==> src/rtl/gate_pkg.sv <==
// rtl/gate_pkg.sv - shared state and sensor-pair encodings for the parking gate
package gate_pkg;

  localparam logic [2:0] ENC_IDLE  = 3'd0;
  localparam logic [2:0] ENC_IN1   = 3'd1;
  localparam logic [2:0] ENC_IN2   = 3'd2;
  localparam logic [2:0] ENC_IN3   = 3'd3;
  localparam logic [2:0] ENC_OUT1  = 3'd4;
  localparam logic [2:0] ENC_OUT2  = 3'd5;
  localparam logic [2:0] ENC_OUT3  = 3'd6;
  localparam logic [2:0] ENC_FAULT = 3'd7;

  typedef enum logic [2:0] {
    ST_IDLE  = ENC_IDLE,
    ST_IN1   = ENC_IN1,
    ST_IN2   = ENC_IN2,
    ST_IN3   = ENC_IN3,
    ST_OUT1  = ENC_OUT1,
    ST_OUT2  = ENC_OUT2,
    ST_OUT3  = ENC_OUT3,
    ST_FAULT = ENC_FAULT
  } gate_state_e;

  // Sensor pair is {outer a, inner b}, 1 = beam blocked
  localparam logic [1:0] PAIR_CLEAR  = 2'b00;
  localparam logic [1:0] PAIR_B_ONLY = 2'b01;
  localparam logic [1:0] PAIR_A_ONLY = 2'b10;
  localparam logic [1:0] PAIR_BOTH   = 2'b11;

endpackage

==> src/rtl/sensor_debounce.sv <==
// rtl/sensor_debounce.sv - per-sensor debounce, raw must hold DEBOUNCE_CYCLES samples
module sensor_debounce #(
  parameter int DEBOUNCE_CYCLES = 4
) (
  input  logic clk,
  input  logic clr,
  input  logic raw,
  output logic deb
);

  localparam int CW = $clog2(DEBOUNCE_CYCLES + 1);
  localparam logic [CW-1:0] CNT_LAST = CW'(DEBOUNCE_CYCLES - 1);

  logic [CW-1:0] r_cnt;
  logic          r_deb;

  always_ff @(posedge clk) begin
    if (clr) begin
      r_cnt <= '0;
      r_deb <= 1'b0;
    end else if (raw == r_deb) begin
      r_cnt <= '0;
    end else if (r_cnt == CNT_LAST) begin
      r_deb <= raw;
      r_cnt <= '0;
    end else begin
      r_cnt <= r_cnt + 1'b1;
    end
  end

  assign deb = r_deb;

endmodule

==> src/rtl/gate_sensor_decoder.sv <==
// rtl/gate_sensor_decoder.sv - decodes debounced beam order into entry/exit pulses and fault
module gate_sensor_decoder
  import gate_pkg::*;
#(
  parameter int DEBOUNCE_CYCLES = 4,
  parameter int TIMEOUT_CYCLES  = 255
) (
  input  logic clk,
  input  logic clr,
  input  logic sens_a,
  input  logic sens_b,
  output logic ent,
  output logic ext,
  output logic fault
);

  localparam int DW = $clog2(TIMEOUT_CYCLES + 1);
  localparam logic [DW-1:0] DWELL_LAST = DW'(TIMEOUT_CYCLES - 1);
  localparam logic [DW-1:0] DWELL_MAX  = DW'(TIMEOUT_CYCLES);

  logic          w_deb_a;
  logic          w_deb_b;
  logic [1:0]    w_pair;
  gate_state_e   r_state;
  gate_state_e   w_next;
  logic          w_ent;
  logic          w_ext;
  logic          w_timeout;
  logic [DW-1:0] r_dwell;
  logic          r_ent;
  logic          r_ext;
  logic          r_fault;

  sensor_debounce #(.DEBOUNCE_CYCLES(DEBOUNCE_CYCLES)) u_deb_a (
    .clk(clk), .clr(clr), .raw(sens_a), .deb(w_deb_a)
  );

  sensor_debounce #(.DEBOUNCE_CYCLES(DEBOUNCE_CYCLES)) u_deb_b (
    .clk(clk), .clr(clr), .raw(sens_b), .deb(w_deb_b)
  );

  assign w_pair    = {w_deb_a, w_deb_b};
  assign w_timeout = (r_dwell >= DWELL_LAST);

  always_comb begin
    w_next = r_state;
    w_ent  = 1'b0;
    w_ext  = 1'b0;
    case (r_state)
      ST_IDLE: begin
        case (w_pair)
          PAIR_A_ONLY: w_next = ST_IN1;
          PAIR_B_ONLY: w_next = ST_OUT1;
          PAIR_BOTH:   w_next = ST_FAULT;
          default:     w_next = ST_IDLE;
        endcase
      end
      ST_IN1: begin
        case (w_pair)
          PAIR_A_ONLY: w_next = ST_IN1;
          PAIR_BOTH:   w_next = ST_IN2;
          PAIR_CLEAR:  w_next = ST_IDLE;
          default:     w_next = ST_FAULT;
        endcase
      end
      ST_IN2: begin
        case (w_pair)
          PAIR_BOTH:   w_next = ST_IN2;
          PAIR_B_ONLY: w_next = ST_IN3;
          PAIR_A_ONLY: w_next = ST_IN1;
          default:     w_next = ST_FAULT;
        endcase
      end
      ST_IN3: begin
        case (w_pair)
          PAIR_B_ONLY: w_next = ST_IN3;
          PAIR_CLEAR: begin
            w_next = ST_IDLE;
            w_ent  = 1'b1;
          end
          PAIR_BOTH:   w_next = ST_IN2;
          default:     w_next = ST_FAULT;
        endcase
      end
      ST_OUT1: begin
        case (w_pair)
          PAIR_B_ONLY: w_next = ST_OUT1;
          PAIR_BOTH:   w_next = ST_OUT2;
          PAIR_CLEAR:  w_next = ST_IDLE;
          default:     w_next = ST_FAULT;
        endcase
      end
      ST_OUT2: begin
        case (w_pair)
          PAIR_BOTH:   w_next = ST_OUT2;
          PAIR_A_ONLY: w_next = ST_OUT3;
          PAIR_B_ONLY: w_next = ST_OUT1;
          default:     w_next = ST_FAULT;
        endcase
      end
      ST_OUT3: begin
        case (w_pair)
          PAIR_A_ONLY: w_next = ST_OUT3;
          PAIR_CLEAR: begin
            w_next = ST_IDLE;
            w_ext  = 1'b1;
          end
          PAIR_BOTH:   w_next = ST_OUT2;
          default:     w_next = ST_FAULT;
        endcase
      end
      ST_FAULT: begin
        if (w_pair == PAIR_CLEAR) w_next = ST_IDLE;
      end
      default: w_next = ST_IDLE;
    endcase
    // A legitimate sensor change wins; timeout only fires while the car is stalled
    if (w_next == r_state && r_state != ST_IDLE && r_state != ST_FAULT && w_timeout) begin
      w_next = ST_FAULT;
    end
  end

  always_ff @(posedge clk) begin
    if (clr) begin
      r_state <= ST_IDLE;
      r_dwell <= '0;
      r_ent   <= 1'b0;
      r_ext   <= 1'b0;
      r_fault <= 1'b0;
    end else begin
      r_state <= w_next;
      if (w_next != r_state) r_dwell <= '0;
      else if (r_dwell != DWELL_MAX) r_dwell <= r_dwell + 1'b1;
      r_ent   <= w_ent;
      r_ext   <= w_ext;
      r_fault <= (w_next == ST_FAULT);
    end
  end

  assign ent   = r_ent;
  assign ext   = r_ext;
  assign fault = r_fault;

endmodule

==> config.mk <==
export PLATFORM = ihp-sg13g2
export DESIGN_NAME = gate_sensor_decoder
export DESIGN_NICKNAME = d
export VERILOG_FILES = /design/src/rtl/gate_pkg.sv /design/src/rtl/sensor_debounce.sv /design/src/rtl/gate_sensor_decoder.sv
export SDC_FILE = /design/constraint.sdc
export NUM_CORES = 1
export LEC_CHECK = 0
export ABC_AREA = 1
export BUFFER_PORTS_ARGS = -buffer_cell sg13g2_buf_2
export CORE_UTILIZATION = 62
export CTS_BUF_LIST = sg13g2_buf_8
export DETAILED_ROUTE_END_ITERATION = 12
export GPL_TIMING_DRIVEN = 1
export PLACE_DENSITY_LB_ADDON = 0.1
export SLEW_MARGIN = 20
export SYNTH_ARGS = -nofsm -noshare
export SYNTH_HDL_FRONTEND = slang
export SYNTH_SLANG_ARGS = --single-unit
==> constraint.sdc <==
create_clock -name clk -period 1.4 [get_ports clk]
set_input_delay 0.14 -clock clk [delete_from_list [all_inputs] [get_ports clk]]
set_output_delay 0.14 -clock clk [all_outputs]
set_load 0.05 [all_outputs]
==> results.toml, run 1 <==
[pwr]
p_sw_uw = 208.4
power_leakage_nw = 69.19
power.clock.fraction_pct = 31.6
vdd_drop_max_v = 0.005999
share_of_power_burned_in_registers_pct = 64.1
p_int_mw = 1.162
power-per-cell-area_nw_per_um2 = 465.2
total_power_mw = 1.371
combinationalPowerShare_pct = 4.3
sw_frac_of_total_pct = 15.20

[global_route]
grt_pass1_vias = 1158
groute.usage.overall_pct = 6.336
antenna_violations_before_repair = 0
grt_max_degree = 9
grt_overflow_total = 0
grt_first_pass_wirelength_um = 6480

[flow_run]
timing.max_cap.violations = 0

[cells_and_area]
core_util_final_pct = 78.68
final_layout_size_suffix_gt1_share_pct = 27.65
syn2layout_area_growth_pct = 21.83
diodes = 0
layout.cells.non_filler = 217
layout.nets = 221
stdcell_area_um2 = 2947

[synth]
synth-seq-cells = 22
yosys.cell_types.count = 27
syn_area_um2 = 2419
ys.warnings.count = 1
synth_cells = 168
synth-main-ff-cell = "dfrbpq_1"
synth.yosys.seq_area_share_pct = 44.56
syn_area_per_cell_um2 = 14.40

[die]
row_count = 16
design.die.area_um2 = 9497
initial_core_utilization_pct = 64.58
floorplan.tapcells = 0
ios = 7
floorplan.core_area_um2 = 3745
floorplan_die_height_um = 97.46
dieWidth_um = 97.46

[status]
status = "finished with violations"
failed_checks = "setup timing"

[setup_path]
worst-endpoint-arrival_ns = 1.45
timing.setup.critical_path_class = "reg2reg"
rr_endpoint = "r_dwell[4]$_SDFFE_PP0P_"
r2r_cells = 14
endpoint_kind = "flop"
r2r_start = "r_state[2]$_SDFF_PP0_"
required_ns = 1.41
worst-path-max-fanout = 8
crit_path_start_kind = "flop"
rrSetupSlack_ns = -0.04

[min_path]
hold-path-endpoint = "u_deb_b.deb$_SDFFE_PP0P_"
worstHoldStart = "sens_b"
timing.hold.worst.class = "in2reg"
min_delay_path_depth = 3

[sta]
fmaxAchievable_ghz = 0.6966
fanout_violations = 0
report.final.slew_viol_count = 0
worst-slew-pin-transition_ns = 0.1903
setup-violations-final = 8
post-route-min-period_ns = 1.436
setup_total_negative_slack_ns = -0.2262
fin_crit_sh_pct = 102.5
worst_rel_slew_slack_pct = 92.41
finClkSkew_ns = 0.004435
rsz0062_at_grt = "true"
post_route_hold_slack_ns = 0.1775
final_critical_path_setup_slack_ns = -0.03551
final_report_hold_violation_count = 0

[cts]
tritoncts = "done"
clock-root-buffer = "buf_8"
deepest_clock_path_buffer_count = 2
numClockSinks = 22
h-tree-depth = 2
clkTransAtPathRegs_ns = 0.03
cts_buffers = 5
clk-insertion-delay-late_ns = 0.14

[placed_design]
dpl.cell_count = 199
dpl.hpwl_um = 2883
gp_routability_congestion = 0.4543
post-place-ws_ns = -0.03111
numPortBuffers = 6
placement.cell_area_um2 = 2567

[drt]
first_pass_iters = 4
route.detailed.wl_per_inst_um = 19.07
route.detailed.drc = 0
vias_per_inst = 5.691
dr.first_iter.drc_count = 112
final_routed_wirelength_across_all_metal_layers_um = 4139
antenna_left = 0
vias = 1235
[final cells by class]
type | instances | area (um^2)
clock buffer | 5 | 117.9
timing repair buffer | 26 | 237.7
multi-input combinational | 123 | 1216
fill | 156 | 798.3
clock inverter | 2 | 10.89
inverter | 17 | 117.9
sequential | 22 | 1087
tie | 22 | 159.7
[synthesized netlist by cell type (2+ instances only)]
master,number,area (um^2)
nand2b_1,5,45.36
nand4_1,3,32.66
buf_8,3,70.76
inv_4,2,21.77
nor3_1,19,172.4
xnor2_1,3,43.55
nor2_2,5,54.43
o21ai_1,8,72.58
dfrbpq_1,22,1078
nand3b_1,2,25.40
xor2_1,2,29.03
nand2_2,6,65.32
nor2b_1,3,27.22
nand2_1,29,210.5
nor2_1,22,159.7
inv_1,13,70.76
nand3_1,8,72.58
a21oi_1,4,36.29
[metal layers]
| metal | vias to the layer above | global-route usage (%) | routed length (um) |
|---|---|---|---|
| Metal5 | - | 0 | 0 |
| Metal2 | 544 | 17.58 | 2186 |
| Metal3 | 55 | 8.473 | 1614 |
| Metal4 | 0 | 0.6353 | 339 |
| Metal1 | 636 | - | - |
[worst max-delay path, cell delays in order, from the launching register on]
cell and delay, ns:
dfrbpq_2 0.21, buf_2 0.10, buf_1 0.08, nor3_1 0.10, nand2b_1 0.09, nand2b_1 0.06, nand2_1 0.07, nand2_1 0.07
nor2b_2 0.10, nand2_2 0.05, nand2b_1 0.09, nand2_2 0.05, nand2_2 0.06, buf_8 0.10, nor3_2 0.10
[sequential cells by signal (all words and copies together), names as in the netlist]
| signal | cells |
|---|---|
| r_dwell | 8 |
| u_deb_b.r_cnt | 3 |
| r_state | 3 |
| ext | 1 |
| fault | 1 |
| u_deb_a.deb | 1 |
| u_deb_b.deb | 1 |
| u_deb_a.r_cnt | 3 |
| ent | 1 |
[kinds of logic (layout without fill, tap and decap cells)]
kind of cell              Yosys count  after routing  share of synthesized area (%)
DFF                                22             22                          44.56
other                               1             22                         0.3001
and+or+nand+nor                   106            106                          37.66
buffers and inverters              22             50                          9.977
xor gates and xnor gates            5              5                          3.001
AOI/OAI and AO/OA                  12             12                          4.501
[worst max path at each step]
stage | start | end | slack [ns] | cells after the start
after CTS | u_deb_a.deb$_SDFFE_PP0P_ | r_dwell[4]$_SDFFE_PP0P_ | 0.009 | 12
after global placement | r_state[2]$_SDFF_PP0_ | r_dwell[2]$_SDFFE_PP0P_ | 0.002 | 15
after floorplan | u_deb_b.deb$_SDFFE_PP0P_ | r_dwell[1]$_SDFFE_PP0P_ | 0.21 | 14
after detailed placement | r_state[2]$_SDFF_PP0_ | r_dwell[4]$_SDFFE_PP0P_ | -0.03 | 15
after global routing | u_deb_b.deb$_SDFFE_PP0P_ | r_dwell[4]$_SDFFE_PP0P_ | -0.16 | 14
final | r_state[2]$_SDFF_PP0_ | r_dwell[4]$_SDFFE_PP0P_ | -0.04 | 14
[placed cells by master, fill, tap and decap left out, types with 3 or more instances in the layout]
master	instances
nand2_1	23
nand2b_1	5
inv_1	15
buf_1	15
dfrbpq_1	17
nand3_1	8
nor3_1	8
buf_8	7
dfrbpq_2	5
buf_2	9
nand4_1	3
o21ai_1	8
nor2_1	17
nor2_2	10
nor3_2	11
xnor2_1	3
tiehi	22
nand2_2	12
a21oi_1	4
[repair_timing]
action                                  CTS  global route
endpoints found under the setup margin    8            11
hold buffers                              0             0
setup buffers                             0            11
pin swaps                                 1             8
gates resized for setup                   5            25
[power groups by stage]
| stage | sequential [mW] | clock, mW | combinational (mW) |
|---|---|---|---|
| after CTS | 0.878 | 0.438 | 0.0451 |
| after floorplan | 0.882 | 0 | 0.0373 |
| after global placement | 0.884 | 0 | 0.0428 |
| after global routing | 0.879 | 0.468 | 0.0657 |
| after detailed placement | 0.885 | 0 | 0.0448 |
| final | 0.878 | 0.434 | 0.0590 |
Note: power is estimated with default switching activity, not from simulation.
==> inputs of run 2 (changes only) <==
Settings changed: GPL_TIMING_DRIVEN 1 to unset, TNS_END_PERCENT set to 1.
==> run 2 against run 1 <==
  * The flow still finishes with violations (setup timing)
  * Total power about the same
  * Global-route usage unchanged
  * Flip-flop and latch count unchanged
  * Via count shrank 5.3%
  * Highest routed layer unchanged
  * Cell count is 0.46% lower
  * Wire length is 2.5% lower
==> results.toml, run 2 (synthesis gave the netlist of run 1 again) <==
[cells_and_area]
syn2layout_area_growth_pct = 20.41
largest_register = "r_dwell"
n_fill_cell = 163
most_common_cell_after_layout_fill_and_taps_aside = "nand2_1"
layout_common_cells = "nand2_1, tiehi, nor2_1, dfrbpq_1"
area.sequential_um2 = 1087
multiInputGateArea_um2 = 1190
largest_register_ffs = 8
stdcell_area_um2 = 2912
layout.nets = 220
final_layout_size_suffix_gt1_share_pct = 24.54
diodes = 0

[pwr]
power-per-cell-area_nw_per_um2 = 470.4
power_leakage_nw = 70.05
vdd_drop_max_v = 0.004197

[min_path]
timing.hold.worst.class = "in2reg"
min_delay_path_depth = 3

[die]
design.die.area_um2 = 9497
floorplan_die_height_um = 97.46
ios = 7
floorplan.core_area_um2 = 3745
row_count = 16
initial_core_utilization_pct = 64.58
dieWidth_um = 97.46
floorplan.tapcells = 0

[global_route]
grt_overflow_total = 0
grt_max_degree = 9
groute.usage.overall_pct = 6.336
antenna_violations_before_repair = 0
grt_pass1_vias = 1158
grt_first_pass_wirelength_um = 6480

[drt]
vias_per_inst = 5.417
final_routed_wirelength_across_all_metal_layers_um = 4036
dr_wl_metal3_um = 1572
antenna_left = 0
first_pass_iters = 4
post_route_metal2_wirelength_um = 2265
route.detailed.wl_per_inst_um = 18.69
vias = 1170
route.detailed.drc = 0
dr.max_layer_used = "Metal4"
dr.first_iter.drc_count = 127
routed-wl-metal4_um = 198

[sta]
setup-violations-final = 1
final_report_hold_violation_count = 0
post-route-min-period_ns = 1.420
setup_total_negative_slack_ns = -0.01954
fmaxAchievable_ghz = 0.7045
fin_crit_sh_pct = 101.4
worst-slew-pin-transition_ns = 0.1766
worst_rel_slew_slack_pct = 92.96
rsz0062_at_grt = "true"
finClkSkew_ns = 0.004404
final_critical_path_setup_slack_ns = -0.01954
fanout_violations = 0
report.final.slew_viol_count = 0

[placed_design]
dpl.hpwl_um = 2883
gp_routability_congestion = 0.4543
placement.cell_area_um2 = 2567
numPortBuffers = 6

[setup_path]
timing.setup.critical_path_class = "reg2reg"
crit_path_start_kind = "flop"
worst-path-max-fanout = 8
endpoint_kind = "flop"
required_ns = 1.41
worst-endpoint-arrival_ns = 1.43
r2r_cells = 14

[cts]
numClockSinks = 22
clock-root-buffer = "buf_8"
h-tree-depth = 2
clk-insertion-delay-late_ns = 0.14
deepest_clock_path_buffer_count = 2
cts_buffers = 5
tritoncts = "done"
clkTransAtPathRegs_ns = 0.03

[flow_run]
timing.max_cap.violations = 0

[status]
failed_checks = "setup timing"
status = "finished with violations"
-- run 2: cell count changes in the layout (fill, tap and decap cells not counted) --
cell     previous run  this run
nor2_2             10         8
nor2b_1             2         3
nor3_1              8         9
buf_2               9         8
nand2_1            23        25
nor2_1             17        19
nor2b_2             2         1
nand2_2            12        10
nor3_2             11        10
-- run 2: path summary, 6_finish.rpt --
| kind | from | endpoint | slack (ns) |
|---|---|---|---|
| min reg2reg | u_deb_a.r_cnt[0]$_SDFF_PP0_ | u_deb_a.r_cnt[0]$_SDFF_PP0_ | 0.27 |
| min | sens_b | u_deb_b.deb$_SDFFE_PP0P_ | 0.18 |
| max reg2reg | r_state[2]$_SDFF_PP0_ | r_dwell[4]$_SDFFE_PP0P_ | -0.02 |
| max | r_state[2]$_SDFF_PP0_ | r_dwell[4]$_SDFFE_PP0P_ | -0.02 |
-- run 2: power breakdown --
part	internal [mW]	switching (mW)	total, mW
clock	0.268	0.166	0.434
combinational	0.0240	0.0339	0.0580
sequential	0.870	0.00790	0.878
-- run 2: metal layers --
metal | vias up | track usage [%]
Metal5 | - | 0
Metal2 | 500 | 17.58
Metal4 | 0 | 0.6353
Metal3 | 35 | 8.473
Metal1 | 635 | -
-- run 2: timing repair --
item,CTS,global route
gates resized for setup,5,18
setup buffers,0,10
hold endpoints to repair,0,0
hold buffers,0,0
endpoints found under the setup margin,8,11
pin swaps,1,5
-- run 2: stage by stage --
| stage | cells | setup slack [ns] | util (%) | hold WS, ns | power [mW] |
|---|---|---|---|---|---|
| after detailed placement | 199 | -0.03111 | 68.56 | 0.2699 | 0.9298 |
| after floorplan | 189 | 0.2085 | - | 0.2390 | 0.9194 |
| after global placement | 199 | 0.001610 | 68.56 | 0.2627 | 0.9273 |
| after global routing | 216 | -0.1140 | 77.76 | 0.1775 | 1.413 |
| after CTS | 206 | 0.008807 | 72.24 | 0.1720 | 1.362 |
| final | 216 | -0.01954 | 77.76 | 0.1777 | 1.370 |
-- run 2: final cells by class --
class | instances | share of cell area [%]
clock buffer | 5 | 4.050
clock inverter | 2 | 0.3738
inverter | 17 | 4.050
multi-input combinational | 123 | 40.87
sequential | 22 | 37.32
tie | 22 | 5.483
timing repair buffer | 25 | 7.850
-- run 2: worst max-delay path: stages, from the launching register on --
cell	delay (ns)
dfrbpq_2	0.21
buf_2	0.11
buf_1	0.08
nor3_1	0.10
nand2b_1	0.10
nand2b_1	0.06
nand2_1	0.06
nand2_1	0.06
nor2b_2	0.09
nand2_2	0.04
nand2b_1	0.09
nand2_2	0.04
nand2_2	0.06
buf_8	0.10
nor3_2	0.10
==> inputs of run 3 (changes only) <==
Settings changed: CORE_MARGIN set to 20.
==> run 3 against run 2 <==
  * Highest routed layer unchanged
  * Cell count up 3.2%
  * Global-route usage down 1.0 points
  * The run still ends with setup timing unresolved
  * Die area up 11%
  * Largest cell class unchanged
==> results.toml, run 3 (synthesis gave the netlist of run 1 again) <==
[status]
status = "finished with violations"
failed_checks = "setup timing"

[drt]
post_route_metal2_wirelength_um = 2278
dr.first_iter.drc_count = 129
routed-wl-metal4_um = 430
vias_per_inst = 5.682
first_pass_iters = 4
final_routed_wirelength_across_all_metal_layers_um = 4402
dr_wl_metal3_um = 1693
vias = 1267
route.detailed.drc = 0
antenna_left = 0
dr.max_layer_used = "Metal4"
route.detailed.wl_per_inst_um = 19.74

[sta]
fmaxAchievable_ghz = 0.6798
final_critical_path_setup_slack_ns = -0.07092
fin_crit_sh_pct = 105.1
post-route-min-period_ns = 1.471
final_report_hold_violation_count = 0
fanout_violations = 0
setup-violations-final = 9
rsz0062_at_grt = "true"
report.final.slew_viol_count = 0
worst_rel_slew_slack_pct = 93.12
setup_total_negative_slack_ns = -0.3507
finClkSkew_ns = 0.002762
worst-slew-pin-transition_ns = 0.1726

[setup_path]
r2r_start = "r_state[0]$_SDFF_PP0_"
endpoint_kind = "flop"
rr_endpoint = "r_dwell[0]$_SDFFE_PP0P_"
critical_path_buf_inv_count = 2
worst-path-max-fanout = 8
timing.setup.critical_path_class = "reg2reg"
crit_top_cell = "nand2_2"
r2r_cells = 14
rrSetupSlack_ns = -0.07
crit_chain = "inv_4 -> nor2_2 -> nand3_1 -> buf_1 -> nand2b_1 -> nand2b_1 -> nand2_2 -> nand2_2 -> nor2b_2 -> nand2_2 -> nand2b_1 -> nand2_2 -> nand2_2 -> nor3_2"
max_stage_delay_ns = 0.23
timing.critical_path.max_delay_family = "simple AND/OR/NAND/NOR gates"
worst_path_max_delay_cell = "dfrbpq_2"
crit_path_start_kind = "flop"
worst-endpoint-arrival_ns = 1.48
required_ns = 1.41

[global_route]
grt_first_pass_wirelength_um = 6336
antenna_violations_before_repair = 0
grt_max_degree = 9
grt_pass1_vias = 1128
grt_overflow_total = 0
groute.usage.overall_pct = 5.314

[die]
floorplan.tapcells = 0
ios = 7
floorplan.core_area_um2 = 3511
floorplan_die_height_um = 102.5
row_count = 15
initial_core_utilization_pct = 68.89
dieWidth_um = 102.5
design.die.area_um2 = 10500

[cells_and_area]
layout.nets = 227
core_util_final_pct = 83.46
diodes = 0
most_common_cell_after_layout_fill_and_taps_aside = "buf_1"
largest_register_ffs = 8
final_layout_size_suffix_gt1_share_pct = 24.22
layout_common_cells = "buf_1, tiehi, nand2_1, nor2_1, dfrbpq_1"
largest_register = "r_dwell"
syn2layout_area_growth_pct = 21.16
n_fill_cell = 122
stdcell_area_um2 = 2930

[pwr]
vdd_drop_max_v = 0.003389
power_leakage_nw = 57.21
power-per-cell-area_nw_per_um2 = 463.6
total_power_mw = 1.359

[cts]
tritoncts = "done"
h-tree-depth = 2
cts_buffers = 5
clock-root-buffer = "buf_8"
clkTransAtPathRegs_ns = 0.03
postCtsHoldBufs = 0
deepest_clock_path_buffer_count = 2
clk-insertion-delay-late_ns = 0.14
numClockSinks = 22

[min_path]
timing.hold.worst.class = "in2reg"
worstHoldStart = "clr"
min_delay_path_depth = 2
hold-path-endpoint = "u_deb_a.deb$_SDFFE_PP0P_"

[placed_design]
numPortBuffers = 6
gp_routability_congestion = 0.4733
placement.cell_area_um2 = 2562
post-place-ws_ns = 0.007251
dpl.hpwl_um = 2834

[flow_run]
timing.max_cap.violations = 0
run 3: worst max-delay path by stage:
stage | endpoint | cells after the start | slack, ns | start
after floorplan | r_dwell[1]$_SDFFE_PP0P_ | 14 | 0.21 | u_deb_b.deb$_SDFFE_PP0P_
after global placement | r_dwell[0]$_SDFFE_PP0P_ | 12 | 0.05 | r_state[2]$_SDFF_PP0_
after detailed placement | r_dwell[0]$_SDFFE_PP0P_ | 14 | 0.007 | r_state[0]$_SDFF_PP0_
after CTS | r_dwell[0]$_SDFFE_PP0P_ | 11 | 0.002 | u_deb_b.deb$_SDFFE_PP0P_
after global routing | r_dwell[0]$_SDFFE_PP0P_ | 14 | -0.17 | r_state[0]$_SDFF_PP0_
final | r_dwell[0]$_SDFFE_PP0P_ | 14 | -0.07 | r_state[0]$_SDFF_PP0_
run 3: metal layers:
layer / global-route usage (%) / vias up
Metal1: - / 643
Metal3: 8.071 / 69
Metal4: 0 / 0
Metal5: 0 / -
Metal2: 13.95 / 555
run 3: cell type report:
type | count | area, um^2 | share of cell area [%]
inverters | 17 | 117.9 | 4.025
flip-flops and latches | 22 | 1087 | 37.09
tie cells | 22 | 159.7 | 5.449
clock buffers | 5 | 117.9 | 4.025
repair buffers | 32 | 246.8 | 8.421
clock inverters | 2 | 10.89 | 0.3715
multi-input cells | 123 | 1190 | 40.62
run 3: stage by stage:
step | cells | hold slack, ns
after global placement | 198 | 0.2632
after detailed placement | 198 | 0.2642
after floorplan | 189 | 0.2390
after CTS | 205 | 0.1680
after global routing | 223 | 0.1727
final | 223 | 0.1676
run 3: worst reg2reg max path, delay by kind of cell, from the launching register on:
kind | cells | stage delay [ns]
DFF | 1 | 0.23
and+or+nand+nor | 12 | 0.95
buffers and inverters | 2 | 0.16
run 3: repair_timing:
item                                    4_1_cts  5_1_grt
gates resized for setup                       3       22
endpoints found under the setup margin        2       12
pin swaps                                     0       10
setup buffers                                 0       18
run 3: power by group:
group          switching, mW  internal [mW]
clock                  0.160          0.267
sequential           0.00819          0.870
combinational         0.0331         0.0197
